## src/rtl/axil_rdata_fifo_slice.sv

```systemverilog
// axil_rdata_fifo_slice
// AXI4-Lite read-data (R) channel buffer. A DEPTH-entry FIFO holds
// {RRESP, RDATA} beats between a slave-side producer and a master-side
// consumer. Both sides use full VALID/READY handshaking. The block also
// reports occupancy and keeps a saturating count of error responses.
//
// Ports:
//   ACLK        clock; all logic updates on the rising edge
//   ARESETn     synchronous reset, active-high (1 = reset)
//   s_RVALID    upstream beat valid
//   s_RREADY    buffer can accept a beat (full decodes from registered count)
//   s_RDATA     upstream read data
//   s_RRESP     upstream read response
//   m_RVALID    downstream beat valid (not empty)
//   m_RREADY    downstream consumer ready
//   m_RDATA     head-of-FIFO data, forced to 0 while m_RVALID=0
//   m_RRESP     head-of-FIFO response, forced to 0 while m_RVALID=0
//   o_COUNT     current occupancy, 0..DEPTH
//   o_ERRCNT    saturating count of delivered beats with RRESP[1]=1
//   clr_ERRCNT  synchronous clear of o_ERRCNT
module axil_rdata_fifo_slice #(
    parameter int unsigned DATA_W = 32,
    parameter int unsigned DEPTH  = 4,
    parameter int unsigned ERR_W  = 8
) (
    input  logic                     ACLK,
    input  logic                     ARESETn,
    input  logic                     s_RVALID,
    output logic                     s_RREADY,
    input  logic [DATA_W-1:0]        s_RDATA,
    input  logic [1:0]               s_RRESP,
    output logic                     m_RVALID,
    input  logic                     m_RREADY,
    output logic [DATA_W-1:0]        m_RDATA,
    output logic [1:0]               m_RRESP,
    output logic [$clog2(DEPTH):0]   o_COUNT,
    output logic [ERR_W-1:0]         o_ERRCNT,
    input  logic                     clr_ERRCNT
);

    localparam int unsigned AW = $clog2(DEPTH);
    localparam int unsigned EW = DATA_W + 2;
    localparam logic [AW:0] FULL_COUNT = (AW+1)'(DEPTH);

    logic [EW-1:0] mem [DEPTH];
    logic [AW-1:0] wr_ptr;
    logic [AW-1:0] rd_ptr;
    logic [AW:0]   count;
    logic [ERR_W-1:0] errcnt;

    logic          push;
    logic          pop;
    logic [EW-1:0] head;

    // Handshake flags decode only the registered count, so s_RREADY has no
    // combinational path from m_RREADY.
    always_comb begin
        s_RREADY = (count != FULL_COUNT);
        m_RVALID = (count != '0);
        push     = s_RVALID && s_RREADY;
        pop      = m_RVALID && m_RREADY;
        head     = mem[rd_ptr];
        m_RDATA  = m_RVALID ? head[DATA_W-1:0] : '0;
        m_RRESP  = m_RVALID ? head[EW-1:DATA_W] : '0;
    end

    assign o_COUNT  = count;
    assign o_ERRCNT = errcnt;

    // Storage is never cleared; the pointers and count alone decide which
    // entries are live.
    always_ff @(posedge ACLK) begin
        if (!ARESETn && push) begin
            mem[wr_ptr] <= {s_RRESP, s_RDATA};
        end
    end

    always_ff @(posedge ACLK) begin
        if (ARESETn) begin
            wr_ptr <= '0;
            rd_ptr <= '0;
            count  <= '0;
        end else begin
            if (push) begin
                wr_ptr <= wr_ptr + AW'(1);
            end
            if (pop) begin
                rd_ptr <= rd_ptr + AW'(1);
            end
            case ({push, pop})
                2'b10:   count <= count + (AW+1)'(1);
                2'b01:   count <= count - (AW+1)'(1);
                default: count <= count;
            endcase
        end
    end

    // RRESP[1] set means SLVERR or DECERR; the counter sticks at all-ones.
    always_ff @(posedge ACLK) begin
        if (ARESETn) begin
            errcnt <= '0;
        end else if (clr_ERRCNT) begin
            errcnt <= '0;
        end else if (pop && head[EW-1] && (errcnt != '1)) begin
            errcnt <= errcnt + ERR_W'(1);
        end
    end

endmodule

```

## config.mk

```make
export PLATFORM = ihp-sg13g2
export DESIGN_NAME = axil_rdata_fifo_slice
export DESIGN_NICKNAME = d
export VERILOG_FILES = /design/src/rtl/axil_rdata_fifo_slice.sv
export SDC_FILE = /design/constraint.sdc
export NUM_CORES = 1
export LEC_CHECK = 0
export ABC_AREA = 1
export ABC_CLOCK_PERIOD_IN_PS = 1300
export BUFFER_PORTS_ARGS = -buffer_cell sg13g2_buf_4
export CAP_MARGIN = 20
export CORE_ASPECT_RATIO = 0.7
export CORE_MARGIN = 24
export CORE_UTILIZATION = 58
export DETAILED_ROUTE_END_ITERATION = 16
export PLACE_DENSITY = 0.92
export RECOVER_POWER = 50
export SLEW_MARGIN = 25
export SYNTH_ARGS = -nofsm -noshare
export SYNTH_HDL_FRONTEND = slang
export SYNTH_SLANG_ARGS = --single-unit
```

## constraint.sdc

```tcl
create_clock -name ACLK -period 1.3 [get_ports ACLK]
set_input_delay 0.26 -clock ACLK [delete_from_list [all_inputs] [get_ports ACLK]]
set_output_delay 0.26 -clock ACLK [all_outputs]
set_load 0.02 [all_outputs]
```

==> results of run 1 <==
-- final cells by class --
cell class | instances | area, um^2
Fill cell | 701 | 3549
Clock buffer | 49 | 1504
Sequential cell | 153 | 7503
Timing Repair Buffer | 232 | 3389
Clock inverter | 7 | 38.10
Inverter | 86 | 491.7
Multi-Input combinational cell | 557 | 5048
Tie cell | 153 | 1110
-- metal layers --
layer / GRT usage / share of wire / vias up
Metal1: - / - / 3520
Metal2: 0.2702 / 0.51 / 3472
Metal5: 0 / 0.0011 / -
Metal3: 0.1546 / 0.40 / 409
Metal4: 0.007794 / 0.084 / 8
-- power by group through the flow --
| stage | clock (mW) | combinational (mW) | sequential [mW] |
|---|---|---|---|
| after global placement | 0 | 3.32 | 8.38 |
| after global routing | 5.59 | 5.07 | 8.51 |
| after detailed placement | 0 | 3.44 | 8.42 |
| after CTS | 5.30 | 4.32 | 8.40 |
| final | 5.35 | 4.71 | 8.43 |
| after floorplan | 0 | 2.00 | 8.29 |
-- how the worst max path moves through the flow --
stage / startpoint / cells past startpoint / slack [ps] / to
6_report: flop / 8 / -270 / m_RDATA[26]
3_5_place_dp: flop / 9 / -60 / m_RDATA[7]
3_3_place_gp: s_RVALID / 7 / 30 / mem[0][20]$_DFFE_PP_
2_1_floorplan: flop / 7 / 160 / m_RDATA[22]
5_1_grt: flop / 9 / -370 / m_RDATA[7]
4_1_cts: flop / 9 / -250 / m_RDATA[7]
-- state kept, by name, indices dropped and copies added (netlist names), named ones only --
register / count
mem: 136
o_COUNT: 3
o_ERRCNT: 8
rd_ptr: 2
wr_ptr: 2
-- cells by family (layout without fill, tap and decap cells) --
family,after synthesis,after routing,synth area share
xor+xnor,6,6,0.006494
other cells,1,153,0.0005412
compound gates,251,251,0.1706
flops,153,153,0.5589
simple gates,300,300,0.1805
buf+inv,146,374,0.08294
-- through the flow --
step | hold slack (ps) | power (mW) | setup slack, ps | utilization | area (um^2)
floorplan | 264.8 | 10.29 | 155.5 | - | 14510
CTS | 46.55 | 18.02 | -248.5 | 0.8250 | 18670
global route | 42.79 | 19.17 | -367.8 | 0.8432 | 19080
detailed placement | 278.7 | 11.86 | -59.80 | 0.7148 | 16180
global placement | 275.4 | 11.70 | 33.51 | 0.7144 | 16170
finish | 64.94 | 18.50 | -267.9 | 0.8432 | 19080
-- cells in the final DEF, fill, tap and decap left out --
cell type	n
o21ai_1	173
nand2_1	156
tiehi	153
dfrbpq_1	149
inv_1	90
buf_8	79
buf_4	76
nand2b_1	68
buf_1	68
a21oi_2	46
nand3_1	42
buf_2	33
a21oi_1	32
buf_16	25
nor2_1	15
nand2_2	6
nor2b_1	5
xnor2_1	4
nor3_1	4
dfrbpq_2	4
inv_4	2
nand4_1	2
xor2_1	2
inv_8	1
and2_1	1
nor3_2	1
-- repair_timing --
item / CTS / global route
hold buffers: 0 / 0
pin swaps: 43 / 36
gates resized for setup: 125 / 71
setup buffers: 20 / 23
endpoints found under the setup margin: 34 / 148
-- worst max-delay path: cells and delay by family (launching register included) --
family | cells | cell delay, ps
AO/OA/AOI/OAI | 2 | 240
buffers and inverters | 6 | 480
flip-flops | 1 | 220
==> results.json, run 1 <==
{
  "run_status": "complete, but fails checks",
  "synth_commonest_cells": "o21ai_1 (173), nand2_1 (161), dfrbpq_1 (153), inv_1 (85), a21oi_1 (76)",
  "power_switching_mw": 4.561,
  "cpMaxStageDelayCell": "dfrbpq_2",
  "drv_fanout": 1,
  "rrSetupSlack_ps": -170,
  "dr.pass1.iters": 5,
  "finalNetCount": 1271,
  "synthesis.area_um2": 13410,
  "yosysTopAreaCellShare": 0.5589,
  "relSlewSlack": 0.8769,
  "rr_worst_depth": 10,
  "via_count": 7409,
  "synth_most_common_cell": "o21ai_1",
  "hold_viol": 0,
  "min_from": "ARESETn",
  "drc": 0,
  "finalCritPeriodShare": 1.206,
  "dieArea_um2": 40260,
  "finalClockSkew_ps": 8.790,
  "overflow": 0,
  "wl_metal3_mm": 13.77,
  "arrival_ps": 1310,
  "drtAntennaViolNets": 0,
  "wl_per_cell_um": 27.59,
  "timing.critical_path.mode_cell": "buf_16",
  "crit_type": "flop to primary output",
  "n_antenna_cell": 0,
  "slew_violations": 0,
  "ios": 86,
  "cpPeakStageDelay_ps": 220,
  "worstSetupStartpointType": "flop",
  "post-dp-hpwl_mm": 19.79,
  "grt_first_pass_wirelength_mm": 49.43,
  "dp_cells": 1139,
  "gp_congestion": 0.4979,
  "cts_tree": "done",
  "power_frac_seq": 0.456,
  "comb_power_share": 0.255,
  "grt_antenna_before_repair": 0,
  "ys_seq_elements": 153,
  "h-tree-depth": 5,
  "die_w_um": 229.7,
  "critPathMaxFanout": 8,
  "wl_metal2_mm": 17.44,
  "ys_warn_count": 1,
  "synthFlopType": "dfrbpq_1",
  "core-area_um2": 22630,
  "root_buffer": "buf_8",
  "rr_startpoint": "o_COUNT[0]$_SDFFE_PP0P_",
  "setup_violations": 155,
  "routed-wl-metal4_mm": 2.874,
  "period_minus_slack_ps": 1568,
  "power_density_nw_per_um2": 969.2,
  "grt_max_degree": 17,
  "taps": 0,
  "synthTopCellsByArea": "dfrbpq_1 (56%), o21ai_1 (12%), nand2_1 (8.7%)",
  "violations": "fanout limit, setup timing",
  "routed_via_density": 5.989,
  "postSynthCellCount": 857,
  "yosysUniqueCellTypes": 24,
  "track_usage": 0.1050,
  "clock_latency_ps": 370,
  "p_int_mw": 13.94,
  "syn_to_final_growth_pct": 42.31,
  "synth-seq-area-share": 0.5589,
  "tightest_slew_ps": 308.8,
  "end_kind": "primary output",
  "rsz0062_at_grt": "true",
  "crit_chain": "inv_4, buf_4, buf_16, buf_16, buf_2, o21ai_1, a21oi_2, buf_8",
  "synth_area_per_cell_um2": 15.65,
  "hold_path_end": "o_COUNT[0]$_SDFFE_PP0P_",
  "drt_wl_total_mm": 34.13,
  "clkPwrFrac": 0.289,
  "drt_iter0_drc": 589,
  "start_util": 0.5925,
  "worst_slack_ps": -267.9,
  "cts_sinks": 153,
  "cts_made_buffers": 49,
  "port_buffers": 85,
  "maxCapViolCount": 0,
  "fp-row-count": 33,
  "cp.required_ps": 1040,
  "clockBufferDepth": 3,
  "grt_pass1_vias": 7217,
  "finalSetupTns_ps": -14210,
  "die-height_um": 175.2,
  "power.leakage_nw": 422.8,
  "layout.cells.non_filler": 1237,
  "yosys.area.top_type": "dfrbpq_1",
  "cts.clk_slew.worst_paths_ps": 30,
  "switching_share": 0.2466,
  "min_path_cells": 2,
  "ir_drop_mv": 20.94,
  "reg2reg_to": "mem[0][7]$_DFFE_PP_",
  "hp-class": "primary input to flop",
  "clock.fmax_mhz": 637.8,
  "drive_gt1_frac": 0.2207
}
(Power assumes the default switching activity.)
==> run 2, diff against run 1 <==
--- a/config.mk
+++ b/config.mk
@@ -11,10 +11,12 @@
 export CAP_MARGIN = 20
 export CORE_ASPECT_RATIO = 0.7
 export CORE_MARGIN = 24
-export CORE_UTILIZATION = 58
+export CORE_UTILIZATION = 59
+export CTS_BUF_LIST = sg13g2_buf_4 sg13g2_buf_8
 export DETAILED_ROUTE_END_ITERATION = 16
-export PLACE_DENSITY = 0.92
+export PLACE_DENSITY = 0.93
 export RECOVER_POWER = 50
+export SKIP_CTS_REPAIR_TIMING = 1
 export SLEW_MARGIN = 25
 export SYNTH_ARGS = -nofsm -noshare
 export SYNTH_HDL_FRONTEND = slang
==> run 2 against run 1 <==
The flow still finishes with violations (fanout limit, setup timing). Worst setup slack better by 25 ps. Global-route usage down 0.97 points. Sequential share of layout area up 0.42 points. Combinational power rose by 6.2%. First-iteration DRC count is 40% higher. Cell count fell by 1.1%. Via count is 5.7% higher. Largest cell class unchanged. Largest power group unchanged.
==> results.json, run 2 (same netlist as run 1, synthesis figures left out) <==
{
  "post-dp-hpwl_mm": 20.59,
  "top_register": "mem",
  "dp_slack_ps": 5.008,
  "n_antenna_cell": 0,
  "worstSetupStartpointType": "flop",
  "overflow": 0,
  "layout.cells.non_filler": 1224,
  "largest_register_ffs": 136,
  "drtAntennaViolNets": 0,
  "rsz0062_at_grt": "true",
  "critPathMaxFanout": 8,
  "setup_violations": 54,
  "clock.fmax_mhz": 648.0,
  "reg2reg_to": "o_ERRCNT[6]$_SDFFE_PP0P_",
  "min_from": "ARESETn",
  "die-height_um": 174.1,
  "cts_sinks": 153,
  "clockBufferDepth": 3,
  "min_path_cells": 2,
  "die_w_um": 228.2,
  "ios": 86,
  "layout_common_cells": "o21ai_1 (173), nand2_1 (155), tiehi (153), dfrbpq_1 (148), inv_1 (90)",
  "core-area_um2": 21770,
  "drc": 0,
  "cts_tree": "done",
  "finalSetupTns_ps": -4463,
  "cts_made_buffers": 49,
  "drt_iter0_drc": 825,
  "fp-row-count": 32,
  "period_minus_slack_ps": 1543,
  "cp.required_ps": 1040,
  "drive_gt1_frac": 0.2222,
  "dieArea_um2": 39740,
  "wl_per_cell_um": 31.10,
  "hold_path_end": "rd_ptr[0]$_SDFFE_PP0P_",
  "fin_area_um2": 18890,
  "dr.pass1.iters": 5,
  "tightest_slew_ps": 223.7,
  "slew_violations": 0,
  "grt_max_degree": 17,
  "ir_drop_mv": 17.63,
  "taps": 0,
  "hp-class": "primary input to flop",
  "port_buffers": 85,
  "arrival_ps": 1280,
  "relSlewSlack": 0.9108,
  "worst_slack_ps": -243.3,
  "rr_worst_depth": 12,
  "finalPower_mw": 17.80,
  "grt_antenna_before_repair": 0,
  "final_common_cell": "o21ai_1",
  "start_util": 0.6159,
  "h-tree-depth": 5,
  "violations": "fanout limit, setup timing",
  "grt_first_pass_wirelength_mm": 44.72,
  "run_status": "complete, but fails checks",
  "drt_wl_total_mm": 38.06,
  "postLayoutCoreUtil": 0.8674,
  "hold_slack_ps": 135.5,
  "finalClockSkew_ps": 6.618,
  "finalCritPeriodShare": 1.187,
  "power_density_nw_per_um2": 942.7,
  "gp_congestion": 0.5284,
  "end_kind": "primary output",
  "cts.clk_slew.worst_paths_ps": 30,
  "rrSetupSlack_ps": -40,
  "power.leakage_nw": 388.2,
  "finalNetCount": 1258,
  "crit_type": "flop to primary output",
  "dp_cells": 1140,
  "place_area_um2": 16180,
  "root_buffer": "buf_8",
  "maxCapViolCount": 0,
  "clock_latency_ps": 300,
  "syn_to_final_growth_pct": 40.83,
  "hold_viol": 0,
  "grt_pass1_vias": 6840,
  "fillers": 592,
  "drv_fanout": 1,
  "track_usage": 0.09536,
  "routed_via_density": 6.400,
  "via_count": 7833
}
[run 2: cell count changes in the layout (fill, tap and decap cells not counted), sizes merged]
cell / change
buf: -13
[run 2: layout make-up]
| cell class | instances | area (um^2) | area share |
|---|---|---|---|
| clock buffer | 49 | 1156 | 0.06120 |
| multi-input combinational | 557 | 5062 | 0.2680 |
| sequential | 153 | 7504 | 0.3973 |
| tie | 153 | 1110 | 0.05880 |
| timing repair buffer | 219 | 3524 | 0.1866 |
| clock inverter | 7 | 38.10 | 0.002017 |
| inverter | 86 | 491.7 | 0.02604 |
[run 2: power breakdown]
part | switching [mW] | internal, mW
Clock | 1.55 | 2.77
Combinational | 2.56 | 2.44
Sequential | 0.513 | 7.97
Total | 4.61 | 13.2
[run 2: worst max path at each step]
stage	cells after the start	endpoint	slack, ps
4_1_cts	8	m_RDATA[4]	-320
3_5_place_dp	8	mem[3][2]$_DFFE_PP_	5
3_3_place_gp	8	mem[3][5]$_DFFE_PP_	50
2_1_floorplan	7	m_RDATA[22]	160
6_report	7	m_RDATA[7]	-240
5_1_grt	9	m_RDATA[4]	-330
[run 2: routing by layer]
layer / wire [um] / GRT usage / part of all wire / vias up
Metal1: - / - / - / 3496
Metal2: 18230 / 0.2348 / 0.48 / 3661
Metal3: 15360 / 0.1530 / 0.40 / 658
Metal4: 4387 / 0.001637 / 0.12 / 18
Metal5: 91 / 0 / 0.0024 / -
[run 2: worst max-delay path: stages (launching register included)]
cell and delay [ps]:
dfrbpq_2 230, inv_8 70, buf_4 100, buf_4 100, a21oi_1 130, o21ai_1 130
a21oi_2 110, buf_8 100
==> run 3, diff against run 2 <==
--- a/config.mk
+++ b/config.mk
@@ -5,7 +5,6 @@
 export SDC_FILE = /design/constraint.sdc
 export NUM_CORES = 1
 export LEC_CHECK = 0
-export ABC_AREA = 1
 export ABC_CLOCK_PERIOD_IN_PS = 1300
 export BUFFER_PORTS_ARGS = -buffer_cell sg13g2_buf_4
 export CAP_MARGIN = 20
@@ -17,6 +16,7 @@
 export PLACE_DENSITY = 0.93
 export RECOVER_POWER = 50
 export SKIP_CTS_REPAIR_TIMING = 1
+export SKIP_LAST_GASP = 1
 export SLEW_MARGIN = 25
 export SYNTH_ARGS = -nofsm -noshare
 export SYNTH_HDL_FRONTEND = slang
==> run 3 against run 2 <==
The run still ends with fanout limit, setup timing unresolved. Die area fell by 2.9%. Clock skew fell by 0.57 ps. Combinational power fell by 55%. Non-clock buffer count fell by 57. Core utilization fell by 6.3 points. Cell count fell by 34%. Critical path depth fell by 2. First-iteration DRC count fell by 68%. Worst hold slack improved by 25 ps. Largest cell class unchanged. Largest power group unchanged. Highest routed layer unchanged.
==> results.json, run 3 <==
{
  "maxCapViolCount": 0,
  "fp-row-count": 32,
  "drt_wl_total_mm": 26.44,
  "die-height_um": 171.7,
  "violations": "fanout limit, setup timing",
  "drt_iter0_drc": 268,
  "cts_tree": "done",
  "die_w_um": 224.7,
  "grt_max_degree": 17,
  "critPathMaxFanout": 8,
  "period_minus_slack_ps": 1467,
  "cp.required_ps": 1040,
  "cts_sinks": 153,
  "reg2reg_to": "mem[3][14]$_DFFE_PP_",
  "p_int_mw": 12.15,
  "hp-class": "primary input to flop",
  "setup_violations": 148,
  "h-tree-depth": 5,
  "crit_type": "flop to primary output",
  "yosysUniqueCellTypes": 33,
  "clock_latency_ps": 300,
  "rrSetupSlack_ps": -90,
  "arrival_ps": 1210,
  "clkPwrFrac": 0.286,
  "cts.clk_slew.worst_paths_ps": 30,
  "synth_most_common_cell": "dfrbpq_1",
  "grt_pass1_vias": 4977,
  "cts_made_buffers": 49,
  "top_register": "mem",
  "root_buffer": "buf_8",
  "via_count": 4854,
  "start_util": 0.6033,
  "yosysTopAreaCellShare": 0.5814,
  "synth-seq-area-share": 0.5814,
  "rsz0062_at_grt": "true",
  "gp_congestion": 0.5150,
  "cp_num_buf_inv": 3,
  "ys_warn_count": 1,
  "yosys.area.top_type": "dfrbpq_1",
  "ys_seq_elements": 153,
  "hold_slack_ps": 161.0,
  "overflow": 0,
  "n_antenna_cell": 0,
  "rr_worst_depth": 7,
  "grt_antenna_before_repair": 0,
  "synthTopCellsByArea": "dfrbpq_1 (58%), mux2_1 (20%), mux4_1 (10%)",
  "port_buffers": 85,
  "ios": 86,
  "end_kind": "primary output",
  "wl_per_cell_um": 32.61,
  "finalCritPeriodShare": 1.128,
  "hold_viol": 0,
  "rr_startpoint": "o_COUNT[0]$_SDFFE_PP0P_",
  "taps": 0,
  "layout_common_cells": "tiehi (153), dfrbpq_1 (149), mux2_1 (140), buf_8 (78), buf_4 (76)",
  "finalClockSkew_ps": 6.048,
  "cp_top_family": "buffers and inverters",
  "drv_fanout": 1,
  "layout.cells.non_filler": 811,
  "slew_violations": 0,
  "dieArea_um2": 38570,
  "power_switching_mw": 2.783,
  "dr.pass1.iters": 4,
  "worst_slack_ps": -166.8,
  "clockBufferDepth": 3,
  "postSynthCellCount": 476,
  "power_density_nw_per_um2": 868.7,
  "largest_register_ffs": 136,
  "power.leakage_nw": 440.4,
  "switching_share": 0.1864,
  "finalNetCount": 845,
  "final_common_cell": "tiehi",
  "tightest_slew_ps": 256.9,
  "synth_area_per_cell_um2": 27.08,
  "routed_via_density": 5.985,
  "finalPower_mw": 14.93,
  "core-area_um2": 21370,
  "comb_power_share": 0.150,
  "cpPeakStageDelay_ps": 270,
  "power_frac_seq": 0.564,
  "clock.fmax_mhz": 681.8,
  "synth_commonest_cells": "dfrbpq_1 (153), mux2_1 (140), and2_1 (39), mux4_1 (34), nor2_1 (13)",
  "synthFlopType": "dfrbpq_1",
  "relSlewSlack": 0.8975,
  "track_usage": 0.08357,
  "drive_gt1_frac": 0.2244,
  "cpMaxStageDelayCell": "dfrbpq_2",
  "drc": 0,
  "synthesis.area_um2": 12890,
  "crit_chain": "buf_16, buf_2, mux4_1, and2_2, buf_8",
  "syn_to_final_growth_pct": 33.34,
  "grt_first_pass_wirelength_mm": 36.67,
  "dp_cells": 723,
  "worstSetupStartpointType": "flop",
  "run_status": "complete, but fails checks",
  "crit_end": "m_RDATA[1]",
  "cp.depth": 5,
  "ir_drop_mv": 9.432,
  "post-dp-hpwl_mm": 17.26,
  "drtAntennaViolNets": 0
}
[run 3: worst min-delay path by stage]
stage / startpoint / slack (ps) / depth (start not counted) / end
floorplan: mem[1][0]$_DFFE_PP_ / 300 / 1 / mem[1][0]$_DFFE_PP_
global placement: mem[3][27]$_DFFE_PP_ / 310 / 1 / mem[3][27]$_DFFE_PP_
detailed placement: mem[0][19]$_DFFE_PP_ / 310 / 1 / mem[0][19]$_DFFE_PP_
CTS: s_RRESP[0] / 140 / 2 / mem[1][32]$_DFFE_PP_
global route: s_RDATA[4] / 140 / 2 / mem[0][4]$_DFFE_PP_
finish: s_RRESP[0] / 160 / 2 / mem[1][32]$_DFFE_PP_
[run 3: layout make-up]
cell class / instances / area [um^2]
clock buffers: 49 / 1156
clock inverters: 7 / 38.10
fillers: 672 / 4177
inverters: 7 / 38.10
multi-input cells: 280 / 4861
flip-flops and latches: 153 / 7503
tie cells: 153 / 1110
repair buffers: 162 / 2484
[run 3: power groups by stage]
stage	clock (mW)	sequential (mW)	combinational [mW]
global placement	0	8.37	1.94
finish	4.27	8.43	2.24
floorplan	0	8.25	1.42
detailed placement	0	8.44	1.99
CTS	4.25	8.40	2.03
global route	4.51	8.52	2.40
[run 3: metrics by stage]
| stage | util | instance area, um^2 | setup TNS (ps) | setup slack (ps) |
|---|---|---|---|---|
| floorplan | - | 13990 | 0 | 113.1 |
| global placement | 0.7229 | 15450 | 0 | 27.75 |
| detailed placement | 0.7229 | 15450 | -71.62 | -12.05 |
| CTS | 0.7788 | 16640 | -7718 | -274.3 |
| global route | 0.8045 | 17190 | -22540 | -236.0 |
| finish | 0.8045 | 17190 | -10790 | -166.8 |
[run 3: cell families (layout without fill, tap and decap cells)]
kind of cell,count (synthesis),after routing,share of synthesized area
muxes,174,174,0.2975
DFF,153,153,0.5814
and+or+nand+nor,90,90,0.06531
buffers and inverters,42,225,0.04152
AOI/OAI and AO/OA,12,12,0.009148
xor gates and xnor gates,4,4,0.004504
other,1,153,0.0005630
[run 3: per-layer routing]
layer,track usage,wire (um),vias to the layer above
Metal2,0.2175,14800,2345
Metal5,0,40,-
Metal3,0.1270,10890,103
Metal4,0.001520,712,2
Metal1,-,-,2404
